<file path="src/rtl/store_narrow_unit_if.sv">
// Store request / data-memory port bundle for store_narrow_unit.
// The slave side is the store unit; the master side is the pipeline plus memory.
interface store_narrow_unit_if;
    logic        req_valid;
    logic        req_ready;
    logic [31:0] address;
    logic [31:0] write_data;
    logic [1:0]  size;
    logic [31:0] mem_address;
    logic        mem_read;
    logic [31:0] mem_read_data;
    logic        mem_write;
    logic [31:0] mem_write_data;
    logic        done;
    logic        error;

    modport slave (
        input  req_valid, address, write_data, size, mem_read_data,
        output req_ready, mem_address, mem_read, mem_write, mem_write_data, done, error
    );

    modport master (
        output req_valid, address, write_data, size, mem_read_data,
        input  req_ready, mem_address, mem_read, mem_write, mem_write_data, done, error
    );
endinterface

</file>
<file path="src/rtl/store_narrow_unit.sv">
// Narrows a 32-bit register value to byte/halfword/word and commits it to
// word-organised data memory. Sub-word stores read the word, merge the new
// lanes (little-endian) and write the full word back.
//
// state | meaning
// ------+---------------------------------------------------------------
// IDLE  | ready for a request; captures address/data/size on accept
// READ  | sub-word store: read strobe for the containing word
// WRITE | full-word write of merged data (or plain data for a word store)
// DONE  | one-cycle completion pulse; error reflects the captured flag
module store_narrow_unit (
    input  logic          clk,
    input  logic          reset,
    store_narrow_unit_if.slave bus
);

    typedef enum logic [1:0] {
        IDLE  = 2'd0,
        READ  = 2'd1,
        WRITE = 2'd2,
        DONE  = 2'd3
    } state_t;

    localparam logic [1:0] SIZE_BYTE = 2'b00;
    localparam logic [1:0] SIZE_HALF = 2'b01;
    localparam logic [1:0] SIZE_WORD = 2'b10;

    state_t      state_q;
    state_t      state_d;
    logic [31:0] addr_q;
    logic [31:0] wdata_q;
    logic [1:0]  size_q;
    logic        err_q;

    logic        accept;
    logic        req_err;
    logic [3:0]  lane_en;
    logic [31:0] lane_data;
    logic [31:0] merged;

    // Requests are only taken in IDLE; everything else ignores the inputs.
    assign accept = bus.req_valid && (state_q == IDLE);

    // Legality of the incoming request: illegal size or misaligned access.
    always_comb begin
        req_err = 1'b0;
        case (bus.size)
            SIZE_BYTE: req_err = 1'b0;
            SIZE_HALF: req_err = bus.address[0];
            SIZE_WORD: req_err = |bus.address[1:0];
            default:   req_err = 1'b1;
        endcase
    end

    // State register and request capture.
    always_ff @(posedge clk) begin
        if (reset) begin
            state_q <= IDLE;
            addr_q  <= 32'd0;
            wdata_q <= 32'd0;
            size_q  <= 2'b00;
            err_q   <= 1'b0;
        end else begin
            state_q <= state_d;
            if (accept) begin
                addr_q  <= bus.address;
                wdata_q <= bus.write_data;
                size_q  <= bus.size;
                err_q   <= req_err;
            end
        end
    end

    // Next-state selection; word stores skip the read, errors skip memory.
    always_comb begin
        state_d = state_q;
        case (state_q)
            IDLE: begin
                if (accept) begin
                    if (req_err) begin
                        state_d = DONE;
                    end else if (bus.size == SIZE_WORD) begin
                        state_d = WRITE;
                    end else begin
                        state_d = READ;
                    end
                end
            end
            READ:    state_d = WRITE;
            WRITE:   state_d = DONE;
            DONE:    state_d = IDLE;
            default: state_d = IDLE;
        endcase
    end

    // Lane enables and replicated store data, then merge over the read word.
    always_comb begin
        lane_en   = 4'b0000;
        lane_data = wdata_q;
        case (size_q)
            SIZE_BYTE: begin
                lane_en   = 4'b0001 << addr_q[1:0];
                lane_data = {4{wdata_q[7:0]}};
            end
            SIZE_HALF: begin
                lane_en   = addr_q[1] ? 4'b1100 : 4'b0011;
                lane_data = {2{wdata_q[15:0]}};
            end
            SIZE_WORD: begin
                lane_en   = 4'b1111;
                lane_data = wdata_q;
            end
            default: begin
                lane_en   = 4'b0000;
                lane_data = wdata_q;
            end
        endcase
        merged = bus.mem_read_data;
        for (int i = 0; i < 4; i++) begin
            if (lane_en[i]) begin
                merged[8*i +: 8] = lane_data[8*i +: 8];
            end
        end
    end

    // Outputs decoded from state; all held low while reset is asserted so an
    // in-flight write is suppressed in the reset cycle itself.
    always_comb begin
        bus.req_ready      = 1'b0;
        bus.mem_read       = 1'b0;
        bus.mem_write      = 1'b0;
        bus.done           = 1'b0;
        bus.error          = 1'b0;
        bus.mem_address    = 32'd0;
        bus.mem_write_data = 32'd0;
        if (!reset) begin
            bus.req_ready   = (state_q == IDLE);
            bus.mem_read    = (state_q == READ);
            bus.mem_write   = (state_q == WRITE);
            bus.done        = (state_q == DONE);
            bus.error       = (state_q == DONE) && err_q;
            bus.mem_address = {addr_q[31:2], 2'b00};
            if (state_q == WRITE) begin
                bus.mem_write_data = merged;
            end
        end
    end

endmodule

</file>
<file path="src/flat_wrapper.sv">
// flat-port wrapper written by rule: the top's interface ports become plain ports
module store_narrow_unit_flat 
  (clk, reset, bus_req_valid, bus_address, bus_write_data, bus_size, bus_mem_read_data, bus_req_ready, bus_mem_address, bus_mem_read, bus_mem_write, bus_mem_write_data, bus_done, bus_error);
  store_narrow_unit_if bus_i ();
  input  logic clk;
  input  logic reset;
  input wire logic [$bits(bus_i.req_valid)-1:0] bus_req_valid;
  input wire logic [$bits(bus_i.address)-1:0] bus_address;
  input wire logic [$bits(bus_i.write_data)-1:0] bus_write_data;
  input wire logic [$bits(bus_i.size)-1:0] bus_size;
  input wire logic [$bits(bus_i.mem_read_data)-1:0] bus_mem_read_data;
  output wire logic [$bits(bus_i.req_ready)-1:0] bus_req_ready;
  output wire logic [$bits(bus_i.mem_address)-1:0] bus_mem_address;
  output wire logic [$bits(bus_i.mem_read)-1:0] bus_mem_read;
  output wire logic [$bits(bus_i.mem_write)-1:0] bus_mem_write;
  output wire logic [$bits(bus_i.mem_write_data)-1:0] bus_mem_write_data;
  output wire logic [$bits(bus_i.done)-1:0] bus_done;
  output wire logic [$bits(bus_i.error)-1:0] bus_error;
  assign bus_i.req_valid = bus_req_valid;
  assign bus_i.address = bus_address;
  assign bus_i.write_data = bus_write_data;
  assign bus_i.size = bus_size;
  assign bus_i.mem_read_data = bus_mem_read_data;
  assign bus_req_ready = bus_i.req_ready;
  assign bus_mem_address = bus_i.mem_address;
  assign bus_mem_read = bus_i.mem_read;
  assign bus_mem_write = bus_i.mem_write;
  assign bus_mem_write_data = bus_i.mem_write_data;
  assign bus_done = bus_i.done;
  assign bus_error = bus_i.error;
  store_narrow_unit u_core (.clk(clk), .reset(reset), .bus(bus_i));
endmodule
</file>
<file path="config.mk">
export PLATFORM = asap7
export DESIGN_NAME = store_narrow_unit_flat
export DESIGN_NICKNAME = d
export VERILOG_FILES = /design/src/rtl/store_narrow_unit_if.sv /design/src/rtl/store_narrow_unit.sv /design/src/flat_wrapper.sv
export SDC_FILE = /design/constraint.sdc
export NUM_CORES = 1
export LEC_CHECK = 0
export BUFFER_PORTS_ARGS = -buffer_cell BUFx3_ASAP7_75t_R
export CORE_ASPECT_RATIO = 1.75
export CORE_MARGIN = 1
export CORE_UTILIZATION = 51
export CORNER = TC
export CTS_CLUSTER_DIAMETER = 5
export DETAILED_ROUTE_END_ITERATION = 8
export MAX_ROUTING_LAYER = M5
export PLACE_DENSITY = 0.83
export SYNTH_ARGS = -nofsm -noshare
export SYNTH_HDL_FRONTEND = slang
export SYNTH_SLANG_ARGS = --single-unit
</file>
<file path="constraint.sdc">
# times in ps, capacitances in fF
create_clock -name clk -period 255 [get_ports clk]
set_clock_uncertainty 10 [all_clocks]
set_input_delay 12.75 -clock clk [delete_from_list [all_inputs] [get_ports clk]]
set_output_delay 12.75 -clock clk [all_outputs]
set_load 1 [all_outputs]
</file>
[After elaboration in Yosys (flattened, before gate mapping)]
Index checks and enable logic that the tools add are counted.
Operators by class
  equal/unequal tests: 8
  shift operators: 1
  multiplexer cells: 20
  reductions and logical operators: 6
Operators by type and width (count)
  two-way mux 32 bit: 3
  case mux 32 bit (2 select lines): 1
  two-way mux 8 bit: 4
  case mux 4 bit (3 select lines): 1
  == test 2 bit, second input constant: 4
  case mux 2 bit (4 select lines): 1
  == test 2 x 1 -> 1 bit, second input constant: 3
  logical NOT 2 bit: 3
  two-way mux 2 bit: 3
  two-way mux 1 bit: 5
  two-way mux 4 bit: 1
  left shift 1 x 2 -> 4 bit, first input constant: 1
  case mux 1 bit (3 select lines): 1
  logical AND 1 bit: 2
  inequality test 2 x 1 -> 1 bit, second input constant: 1
  OR reduction 2 bit: 1
Storage, ports and cells
  register bits after elaboration: 69

[Logic depth before layout (Yosys ltp)]
Gate-level depths: netlist (run 1).
  depth after elaboration: 5
  mapped depth: 7
  depth with buffers taken out: 5

[Worst setup path after synthesis (run 1)]
No wires, ideal clock.
  kind: flip-flop to flip-flop
  start: register u_core.state_q[1]
  end: register u_core.addr_q[0]
  library setup time: 20.1 ps
  data arrival time: 214.3 ps
  required time: 224.9 ps
  slack: 10.5 ps
  stages on the path, launching flop included: 7
  buffers on the path: 3
  clock period less this slack: 244.5 ps
  cell sequence: DFFHQNx1 NAND2x2 OR2x2 BUFx6f BUFx6f BUFx2 OA211x2
On the way
  word-level cells in the longest chain between the ends: 2
Ends and longest elaborated chain
  from (decl): line store_narrow_unit.sv:28  | state_t state_q;
  from (signal assigned): line store_narrow_unit.sv:64  | state_q <= state_d;
  logical NOT 2 bit: line store_narrow_unit.sv:42  | assign accept = bus.req_valid && (state_q == IDLE);
  logical AND 1 bit: line store_narrow_unit.sv:42
  to (signal assigned): line store_narrow_unit.sv:66  | addr_q <= bus.address;
  to (decl): line store_narrow_unit.sv:30  | logic [31:0] addr_q;
No other way between the ends.
A chain may end at the register's enable or synchronous reset.

[Worst setup path in the final report (run 1)]
  start: register u_core.size_q[0]
  end: output port bus_mem_write_data[27]
On the way
  word-level cells in the longest chain between the ends: 5
  elaborated cells between the ends (all ways): 8
Ends and longest elaborated chain
  from (decl): line store_narrow_unit.sv:32  | logic [1:0] size_q;
  from (signal assigned): line store_narrow_unit.sv:68  | size_q <= bus.size;
  == test 2 bit, or another cell as far along: line store_narrow_unit.sv:100  | case (size_q)
  case mux 4 bit (3 select lines) or case mux 32 bit (2 select lines) (tied branches): line store_narrow_unit.sv:100
  two-way mux 8 bit (*): line store_narrow_unit.sv:120  | if (lane_en[i]) begin
  two-way mux 32 bit (*): line store_narrow_unit.sv:143  | if (state_q == WRITE) begin
  two-way mux 32 bit (*): line store_narrow_unit.sv:136  | if (!reset) begin
  to (decl): line flat_wrapper.sv:16  | output wire logic [$bits(bus_i.mem_write_data)-1:0] bus_mem_write_data;
Every way passes the cells marked *; elsewhere a longest branch is shown, timed or not.

==> results.md, run 1 <==
- I/O Buffers: 167
- Vias: 5641
- # nets final: 885
- Post-synthesis cell count: 462
- ANT nets after route: 0
- First-pass GRT wire length: 2610 um
- Netlist cell types: 30
- Worst Path Arrival: 302 ps
- Worst hold path depth: 4
- Max IR drop VDD: 0.00415 V
- Final slew viol count: 0
- Global placer's final weighted congestion: 0.687
- Static leakage: 91.7 nW
- Sw Share: 29.5%
- Clock Latency Late Sink: 61 ps
- Unrepaired setup endpoints after global routing: yes
- Yosys reg bits: 69
- Post-DP HPWL: 1130 um
- Top-Level Pins: 170
- Tot Pwr: 1.03 mW
- CP Class: reg2out
- Final WL: 1690 um
- Crit-path max FO: 11
- Tot GR Track Use: 16.1%
- Reported net switching power: 0.303 mW
- Die H: 16.1 um
- Share of cells above drive strength 1: 65.4%
- Hold Path Class: in2reg
- Clock sinks: 69
- Min Tclk post-route: 325 ps
- Register share of total power: 38.3%
- Cts bufs inserted: 9
- Critical Path Start Type: register
- R2R depth: 7
- WHS: 2.90 ps
- CP Capture Type: output pin
- CP Data Required Time: 232 ps
- WL M4: 156 um
- Antenna fix cells: 0
- Via density: 6.32
- MaxCap Viol Count: 0
- Fill cells: 524
- Synthesis Warnings: 1
- Final Util: 80.6%
- H-tree lvl count: 3
- Register area: 20.1 um2
- Register area share after synthesis: 34.6%
- Area Overhead vs Synth: 56.3%
- Drt wl/cell: 1.89 um
- GRT overflow: 0
- Largest net degree at the start of global routing: 42
- Die width: 10.1 um
- Hold Startpoint: bus_write_data[3]
- Failing checks: setup timing
- Number of global-route vias before repair: 5610
- Tcrit/Tclk final: 127%
- CTS Buffer Depth: 2
- Clock Power Share: 25.6%
- CTS tree: done
- Cell Pwr Density: 11300 nW/um2
- M3 WL post-DR: 910 um
- Rel. slew slack: 68.3%
- Internal power: 0.725 mW
- Setup TNS: -1916 ps
- Post-synthesis cell area: 58.2 um2
- Clock root buffer: BUFx4
- Core footprint: 113 um2
- Reg-to-reg endpoint: u_core.wdata_q[0]
- DRT Pass-1 Iters: 4
- Clock-pin slew on the worst setup and hold paths: 24 ps
- Final hold viol count: 0
- M2 Wirelength: 513 um
- Fin cells: 893
- Drc violations: 0
- Starting Density: 51.5%
- Multi-input gate area: 34.0 um2
- Avg Synthesized Cell Area: 0.126 um2
- Die Outline Area: 163 um2
- # rows: 52
- Final setup margin: -69.7 ps
- Reg-to-Reg Start: u_core.state_q[1]
- FFs w/ async S/R, synth: 0%
- Status: complete, but fails checks
- Max Clk Rate: 3080 MHz
- # setup viols final: 33
- Iteration-0 DRC Markers: 125
- Least-Margin Pin Slew: 101 ps
- Logic pwr share: 36.1%
- Top FF cell, synth: DFFHQNx1
- Worst R2R Setup Slack: 3 ps
- Placed Cells: 726
- Hold endpoint: u_core.wdata_q[3]
## per-stage QoR
stage | setup slack [ps] | cell area, um2
5_1_grt | -77.0 | 91.0
2_1_floorplan | 10.5 | 58.3
6_report | -69.7 | 91.0
3_5_place_dp | -8.06 | 75.8
3_3_place_gp | 0.374 | 75.8
4_1_cts | -69.6 | 89.0
## state kept, by name (all words and copies together), names as in the netlist
| signal | cells |
|---|---|
| u_core.addr_q | 32 |
| u_core.state_q | 2 |
| u_core.err_q | 1 |
| u_core.wdata_q | 32 |
| u_core.size_q | 2 |
## power by group through the flow
| stage | sequential, mW | combinational, mW | clock [mW] |
|---|---|---|---|
| after floorplan | 0.407 | 0.213 | 0 |
| after global placement | 0.405 | 0.299 | 0 |
| after detailed placement | 0.405 | 0.302 | 0 |
| after CTS | 0.392 | 0.350 | 0.263 |
| after global routing | 0.395 | 0.386 | 0.274 |
| final | 0.394 | 0.372 | 0.263 |
## area by class of cell
class / instances / area share, %
Tap cell: 104 / 3.33
Timing Repair inverter: 2 / 0.144
Sequential cell: 69 / 22.1
Inverter: 21 / 1.12
Clock inverter: 1 / 0.0801
Tie cell: 2 / 0.0961
Timing Repair Buffer: 350 / 33.6
Multi-Input combinational cell: 329 / 37.3
Clock buffer: 15 / 2.23
## worst max path at each step
| stage | cells after the start | slack [ps] | start | end |
|---|---|---|---|---|
| after CTS | 7 | -70 | u_core.size_q[0] | bus_mem_write_data[27] |
| after floorplan | 6 | 11 | u_core.state_q[1] | u_core.addr_q[0] |
| after global placement | 6 | 0.4 | u_core.size_q[1] | bus_mem_write_data[0] |
| after global routing | 7 | -77 | u_core.size_q[0] | bus_mem_write_data[27] |
| final | 7 | -70 | u_core.size_q[0] | bus_mem_write_data[27] |
| after detailed placement | 6 | -8 | u_core.size_q[1] | bus_mem_write_data[5] |
## cell families after synthesis
group	Yosys count	share of synthesized area (%)
AND/OR/NAND/NOR	193	29.7
AO/OA/AOI/OAI	134	27.1
flip-flops	69	34.6
buffers and inverters	65	8.56
other	1	0.0751
## routing by layer
layer / track usage (%) / vias to the layer above / share of wire, %
M5: 5.93 / 0 / 6.5
M7: - / - / 0
M3: 27.8 / 384 / 54
M1: - / 2255 / -
M2: 21.8 / 2908 / 30
M6: - / 0 / 0
M4: 4.22 / 94 / 9.2
## cell usage after synthesis (2+ instances only)
master / n / area (um2)
AO21x2: 8 / 0.816
OR4x1: 8 / 0.816
AND3x1: 11 / 0.962
AOI211x1: 8 / 1.40
BUFx6f: 6 / 0.875
INVx1: 19 / 0.831
NAND2x1: 84 / 7.35
OR2x2: 10 / 0.875
OAI21x1: 16 / 1.87
BUFx2: 26 / 1.90
OA211x2: 84 / 9.80
OR3x1: 11 / 0.962
OA21x2: 9 / 0.919
BUFx3: 10 / 0.875
AND2x2: 17 / 1.49
DFFHQNx1: 69 / 20.1
AND4x1: 8 / 0.816
AOI21x1: 2 / 0.233
NOR2x1: 40 / 3.50
AO21x1: 6 / 0.525
## critical path, cell delays in order (launching register included)
cell and delay (ps):
DFFHQNx1 60, BUFx6f 27, BUFx6f 23, NAND2x1 8
OA211x2 37, OR3x1 29, OA211x2 35, BUFx3 19
## cell usage in the layout, fill, tap and decap left out, drive strengths merged
master / count
AO211: 2
AND3: 11
OR4: 8
AND2: 17
AND4: 8
TIELO: 2
AOI21: 2
BUF: 365
OAI21: 16
NOR2: 41
OA21: 9
OR3: 12
INV: 24
OR2: 10
DFFHQN: 69
OA211: 84
NAND2: 85
AND5: 1
AO21: 15
AOI211: 8
## timing repair
action	4_1_cts	5_1_grt
hold buffers	133	4
cloned	4	1
hold endpoints to repair	68	4
setup buffers	5	5
setup endpoints to repair	34	101
pin swaps	3	8
gates resized for setup	15	21
Power figures use the tool's default switching activity.
==> run 2: changes to the inputs <==
--- a/config.mk
+++ b/config.mk
@@ -5,10 +5,11 @@
 export SDC_FILE = /design/constraint.sdc
 export NUM_CORES = 1
 export LEC_CHECK = 0
+export ABC_AREA = 1
 export BUFFER_PORTS_ARGS = -buffer_cell BUFx3_ASAP7_75t_R
 export CORE_ASPECT_RATIO = 1.75
 export CORE_MARGIN = 1
-export CORE_UTILIZATION = 51
+export CORE_UTILIZATION = 52
 export CORNER = TC
 export CTS_CLUSTER_DIAMETER = 5
 export DETAILED_ROUTE_END_ITERATION = 8
==> results.md, run 2 <==
- Vias: 5981 (+6.0%)
- FFs w/ async S/R, synth: 0% (unchanged)
- Share of cells above drive strength 1: 52.0% (-13 points)
- CTS Buffer Depth: 2 (unchanged)
- Critical Path, Cell by Cell: BUFx6f, INVx5, NOR2x2, AOI21x1, BUFx6f, OAI21x1, NOR2x1, BUFx3
- MaxCap Viol Count: 0 (unchanged)
- Via density: 6.02 (-4.7%)
- Crit-path max FO: 8 (-3)
- Final Util: 83.3% (+2.7 points)
- # rows: 53 (+1.9%)
- CTS tree: done
- Worst Path Arrival: 288 ps (-14 ps)
- CP Capture Type: output pin
- Antenna fix cells: 0 (unchanged)
- Register area share after synthesis: 31.5% (-3.0 points)
- Top-Level Pins: 170 (unchanged)
- Min Tclk post-route: 311 ps (-13.8 ps)
- I/O Buffers: 167 (unchanged)
- Global placer's final weighted congestion: 0.662 (-3.7%)
- Synth area leader: DFFHQNx1
- Cell Pwr Density: 10600 nW/um2 (-6.5%)
- Post-synthesis cell count: 493 (+6.7%)
- Max IR drop VDD: 0.00403 V (-3.1%)
- Tcrit/Tclk final: 122% (-5.4 points)
- Avg Synthesized Cell Area: 0.129 um2 (+2.7%)
- Die Outline Area: 173 um2 (+6.3%)
- Number of global-route vias before repair: 5820 (+3.7%)
- Final setup margin: -55.9 ps (+13.8 ps)
- Failing checks: setup timing
- Drt wl/cell: 1.87 um (-1.0%)
- Starting Density: 53.6% (+2.1 points)
- Static leakage: 91.3 nW (-0.44%)
- Most common cell in the netlist: OAI21x1
- Fin cells: 993 (+11%)
- Placed Cells: 756 (+4.1%)
- CP Data Required Time: 232 ps (about the same)
- Critical Path Start Type: register
- Core footprint: 119 um2 (+5.3%)
- Cts bufs inserted: 9 (unchanged)
- CP dominant cell by count: BUFx6f
- Top FF cell, synth: DFFHQNx1
- Tot GR Track Use: 16.3% (+0.21 points)
- Worst path slowest cell: DFFHQNx2
- Status: complete, but fails checks
- Die width: 10.4 um (+2.9%)
- Final slew viol count: 0 (unchanged)
- CP Class: reg2out
- Clock Latency Late Sink: 61 ps (about the same)
- Area Overhead vs Synth: 55.3%
- Synth top area cells: DFFHQNx1 32%, OAI21x1 19%, AOI21x1 14%, NOR2x1 11%, NAND2x1 4.9%
- Final WL: 1860 um (+10%)
- Drc violations: 0 (unchanged)
- Synth top area share: 31.5% (-3.0 points)
- Netlist cell types: 24 (-20%)
- Rel. slew slack: 54.9% (-13 points)
- Post-DP HPWL: 1220 um (+7.8%)
- Yosys reg bits: 69 (unchanged)
- Clock-pin slew on the worst setup and hold paths: 21 ps (-2 ps)
- # setup viols final: 33 (unchanged)
- Top Registers: u_core.addr_q: 32 flops, u_core.wdata_q: 32 flops
- GRT overflow: 0 (unchanged)
- Hold Path Class: in2reg
- Most common cell after layout, fill and taps aside: BUFx2
- H-tree lvl count: 3 (unchanged)
- ANT nets after route: 0 (unchanged)
- First-pass GRT wire length: 2790 um (+7.1%)
- Post-synthesis cell area: 63.8 um2 (+9.6%)
- CP max stage delay: 67 ps (+7 ps)
- Clock root buffer: BUFx4
- DRT Pass-1 Iters: 6 (+2)
- Commonest cells after routing, fill and taps aside: 205 x BUFx2, 191 x BUFx3, 106 x OAI21x1, 79 x AOI21x1, 76 x NOR2x1
- # nets final: 984 (+11%)
- Die H: 16.7 um (+3.2%)
- Least-Margin Pin Slew: 144 ps (+42.8 ps)
- Synthesis Warnings: 1 (unchanged)
- Iteration-0 DRC Markers: 96 (-23%)
- Largest net degree at the start of global routing: 35 (-17%)
- Final hold viol count: 0 (unchanged)
- Clock sinks: 69 (unchanged)
- Post-synth top cells: 106 x OAI21x1, 79 x AOI21x1, 77 x NOR2x1
- Max Clk Rate: 3220 MHz (+4.4%)
- Unrepaired setup endpoints after global routing: yes
[run 2: cell count changes in the layout (fill, tap and decap cells not counted), sizes merged, moves of 8 or more]
cell and change:
NOR2 +38, BUF +63, OR4 -8, AOI21 +77, INV +22, NOR3 +8
AND4 -8, OAI21 +90, AND2 -14, OA211 -84, OR2 -10, NAND2 -46
OR3 -11, AO21 -9
[run 2: where the power goes]
| part | leakage (nW) | internal, mW | switching (mW) | total (mW) |
|---|---|---|---|---|
| Sequential | 15.7 | 0.371 | 0.0398 | 0.411 |
| Clock | 1.63 | 0.0906 | 0.107 | 0.197 |
| Combinational | 73.9 | 0.208 | 0.231 | 0.438 |
| Total | 91.3 | 0.669 | 0.377 | 1.05 |
[run 2: critical path: cells and delay by family, from the launching register on]
family                 cells  cell delay (ps)
AO/OA/AOI/OAI              2               44
buffers and inverters      4               84
flip-flops                 1               67
AND/OR/NAND/NOR            2               27
[run 2: stage by stage]
step	hold slack (ps)	setup TNS (ps)	instance area, um2	worst slack [ps]	total power [mW]
after floorplan	9.44	0	63.9	1.88	0.677
after global routing	3.65	-1925	99.1	-63.6	1.08
after global placement	27.0	0	79.9	7.16	0.761
final	3.79	-1588	99.1	-55.9	1.05
after CTS	-6.99	-1582	95.1	-53.7	1.02
after detailed placement	27.4	0	79.9	2.58	0.767
[run 2: repair_timing]
action / in CTS / in global routing
endpoints found under the hold margin: 69 / 44
hold buffers: 158 / 44
pin swaps: 13 / 6
setup buffers: 12 / 5
endpoints found under the setup margin: 34 / 61
resized for setup: 23 / 6
cloned: 2 / 1
[run 2: area by class of cell]
class,count,area [um2]
clock buffer,14,1.37
clock inverter,1,0.0729
fill,484,19.9
inverter,44,2.38
multi-input combinational,342,37.1
sequential,69,20.1
tap,106,3.09
tie,2,0.0875
timing repair buffer,414,34.7
timing repair inverter,1,0.0583
[run 2: routing by layer]
| metal | wire (um) | vias up | part of all wire, % | GRT usage (%) |
|---|---|---|---|---|
| M2 | 560 | 3121 | 30 | 21.9 |
| M3 | 1070 | 351 | 57 | 29.5 |
| M7 | 0 | - | 0 | - |
| M5 | 93 | 0 | 5.0 | 4.80 |
| M1 | - | 2405 | - | - |
| M6 | 0 | 0 | 0 | - |
| M4 | 139 | 104 | 7.5 | 3.96 |
[run 2: worst paths after layout]
kind                                                to  cells past startpoint  slack, ps               start
worst min-delay path                 u_core.state_q[1]                      5          4       bus_req_valid
worst max-delay path            bus_mem_write_data[23]                      8        -56    u_core.size_q[0]
worst max register to register        u_core.addr_q[6]                      6        0.7   u_core.state_q[0]
worst min register to register      u_core.wdata_q[26]                      1         43  u_core.wdata_q[26]
[run 2: cell families (layout without fill, tap and decap cells)]
| kind of cell | after synthesis | after routing | share of synthesized area [%] |
|---|---|---|---|
| AND/OR/NAND/NOR | 142 | 142 | 20.8 |
| flip-flops | 69 | 69 | 31.5 |
| AO/OA/AOI/OAI | 200 | 200 | 36.6 |
| other | 1 | 2 | 0.0686 |
| buffers and inverters | 81 | 474 | 10.9 |
==> run 3: changes to the inputs <==
--- a/config.mk
+++ b/config.mk
@@ -13,8 +13,9 @@
 export CORNER = TC
 export CTS_CLUSTER_DIAMETER = 5
 export DETAILED_ROUTE_END_ITERATION = 8
+export GPL_TIMING_DRIVEN = 0
 export MAX_ROUTING_LAYER = M5
-export PLACE_DENSITY = 0.83
+export PLACE_DENSITY = 0.82
 export SYNTH_ARGS = -nofsm -noshare
 export SYNTH_HDL_FRONTEND = slang
 export SYNTH_SLANG_ARGS = --single-unit
==> results.md, run 3 (synthesis gave the netlist of run 2 again) <==
- CTS Buffer Depth: 2 (unchanged)
- Register share of total power: 37.5% (-1.7 points)
- Rel. slew slack: 77.1% (+22 points)
- Worst path slowest cell: DFFHQNx2
- Final slew viol count: 0 (unchanged)
- Tot GR Track Use: 16.7% (+0.39 points)
- CP Data Required Time: 232 ps (about the same)
- Fill cells: 466 (-3.7%)
- Commonest cells after routing, fill and taps aside: 217 x BUFx2, 186 x BUFx3, 106 x OAI21x1, 79 x AOI21x1, 70 x NOR2x1
- Clock sinks: 69 (unchanged)
- Core footprint: 119 um2 (unchanged)
- Top-Level Pins: 170 (unchanged)
- Fin cells: 1004 (+1.1%)
- Final hold viol count: 0 (unchanged)
- CP Capture Type: output pin
- Die Outline Area: 173 um2 (unchanged)
- Clock Power Share: 19.6% (+0.7 points)
- Critical Path, Cell by Cell: INVx6, NOR2x1, AOI21x1, BUFx6f, OAI21x1, NOR2x1, BUFx3
- # rows: 53 (unchanged)
- Tot Pwr: 1.09 mW (+4.6%)
- DRT Pass-1 Iters: 3 (-3)
- Largest net degree at the start of global routing: 12 (-66%)
- CP max stage delay: 81 ps (+14 ps)
- Internal power: 0.697 mW (+4.2%)
- Iteration-0 DRC Markers: 76 (-21%)
- First-pass GRT wire length: 2860 um (+2.3%)
- H-tree lvl count: 3 (unchanged)
- Hold Path Class: in2reg
- Critical Path Start Type: register
- Drc violations: 0 (unchanged)
- Unrepaired setup endpoints after global routing: yes
- Tcrit/Tclk final: 126% (+4.6 points)
- Hold Startpoint: bus_req_valid
- Die width: 10.4 um (unchanged)
- Reg-to-Reg Start: u_core.state_q[0]
- # nets final: 994 (+1.0%)
- Worst Path Arrival: 300 ps (+12 ps)
- Via density: 6.03 (about the same)
- Share of cells above drive strength 1: 54.0% (+2.0 points)
- R2R depth: 7 (+1)
- Worst R2R Setup Slack: 0.2 ps (about the same)
- Least-Margin Pin Slew: 73.2 ps (-71.0 ps)
- Top Registers: u_core.addr_q: 32 flops, u_core.wdata_q: 32 flops
- GRT overflow: 0 (unchanged)
- Worst hold path depth: 4 (-1)
- Max Clk Rate: 3100 MHz (-3.6%)
- Reported net switching power: 0.397 mW (+5.4%)
- Dpl ws: -41.2 ps (-43.8 ps)
- Sw Share: 36.3% (+0.26 points)
- Crit-path max FO: 7 (-1)
- Cell Pwr Density: 10700 nW/um2 (+1.6%)
- Drt wl/cell: 1.91 um (+2.2%)
- Final WL: 1920 um (+3.3%)
- MaxCap Viol Count: 0 (unchanged)
- ANT nets after route: 0 (unchanged)
- Number of global-route vias before repair: 5963 (+2.5%)
- # setup viols final: 34 (+3.0%)
- Clock root buffer: BUFx4
- Failing checks: setup timing
- Clock-pin slew on the worst setup and hold paths: 21 ps (about the same)
- CTS tree: done
- Min Tclk post-route: 323 ps (+11.6 ps)
- Most common cell after layout, fill and taps aside: BUFx2
- Cts bufs inserted: 9 (unchanged)
- Global placer's final weighted congestion: 0.725 (+9.5%)
- Area Overhead vs Synth: 59.9%
- Vias: 6051 (+1.2%)
- Starting Density: 53.6% (unchanged)
- Clock Latency Late Sink: 62 ps (about the same)
- Placed Cells: 766 (+1.3%)
- Final setup margin: -67.5 ps (-11.6 ps)
- Static leakage: 95.2 nW (+4.3%)
- I/O Buffers: 166 (-0.60%)
- CP dominant cell by count: NOR2x1
- CP Class: reg2out
- Status: complete, but fails checks
- Logic pwr share: 42.9% (+1.0 points)
- Die H: 16.7 um (unchanged)
- Post-DP HPWL: 1300 um (+6.1%)
- Reg-to-reg endpoint: u_core.addr_q[3]
- Max IR drop VDD: 0.00360 V (-11%)
- Hold endpoint: u_core.err_q
- Antenna fix cells: 0 (unchanged)
-- run 3: repair_timing --
| item | CTS | global route |
|---|---|---|
| hold endpoints to repair | 69 | 39 |
| setup endpoints to repair | 34 | 63 |
| cloned | 2 | 0 |
| gates resized for setup | 25 | 14 |
| pin swaps | 18 | 10 |
| hold buffers | 161 | 39 |
| setup buffers | 17 | 4 |
-- run 3: worst max path at each step --
stage                startpoint                endpoint  slack, ps  cells past startpoint
2_1_floorplan  u_core.size_q[1]  bus_mem_write_data[16]          2                      6
3_5_place_dp   u_core.size_q[1]  bus_mem_write_data[22]        -41                      7
5_1_grt        u_core.addr_q[1]  bus_mem_write_data[23]        -76                      6
4_1_cts        u_core.size_q[1]   bus_mem_write_data[7]        -63                      9
6_report       u_core.size_q[1]  bus_mem_write_data[23]        -68                      7
3_3_place_gp   u_core.size_q[1]  bus_mem_write_data[16]        -36                      7
-- run 3: power groups by stage --
| stage | registers, mW | clock network, mW | logic [mW] |
|---|---|---|---|
| finish | 0.410 | 0.215 | 0.469 |
| floorplan | 0.416 | 0 | 0.261 |
| global route | 0.412 | 0.224 | 0.486 |
| detailed placement | 0.422 | 0 | 0.353 |
| global placement | 0.421 | 0 | 0.349 |
| CTS | 0.409 | 0.212 | 0.438 |
-- run 3: area by class of cell --
| cell class | instances | area (um2) | area share, % |
|---|---|---|---|
| multi-input cells | 342 | 38.4 | 37.6 |
| repair buffers | 389 | 31.6 | 30.9 |
| flip-flops and latches | 69 | 20.1 | 19.7 |
| plain buffers | 36 | 4.84 | 4.74 |
| well taps | 106 | 3.09 | 3.03 |
| inverters | 44 | 2.32 | 2.27 |
| clock buffers | 15 | 1.53 | 1.50 |
| tie cells | 2 | 0.0875 | 0.0857 |
| clock inverters | 1 | 0.0729 | 0.0714 |
-- run 3: through the flow --
step	hold slack (ps)	util, %	TNS [ps]	cell area (um2)
after detailed placement	27.3	68.5	-680	81.5
final	3.70	85.8	-2044	102
after global routing	1.15	85.8	-2365	102
after global placement	26.5	68.5	-601	81.5
after floorplan	9.44	-	0	63.9
after CTS	-6.77	82.2	-1881	97.8
-- run 3: critical path, delay by kind of cell (launching register included) --
family          cells  cell delay, ps
flops               1              81
buf+inv             3              68
compound gates      2              54
simple gates        2              30
-- run 3: per-layer routing --
layer | wire length, um | up-vias | global-route usage (%)
M7 | 0 | - | -
M6 | 0 | 0 | -
M5 | 117 | 0 | 5.88
M4 | 158 | 110 | 3.84
M3 | 1080 | 349 | 30.1
M2 | 563 | 3170 | 22.0
M1 | - | 2422 | -
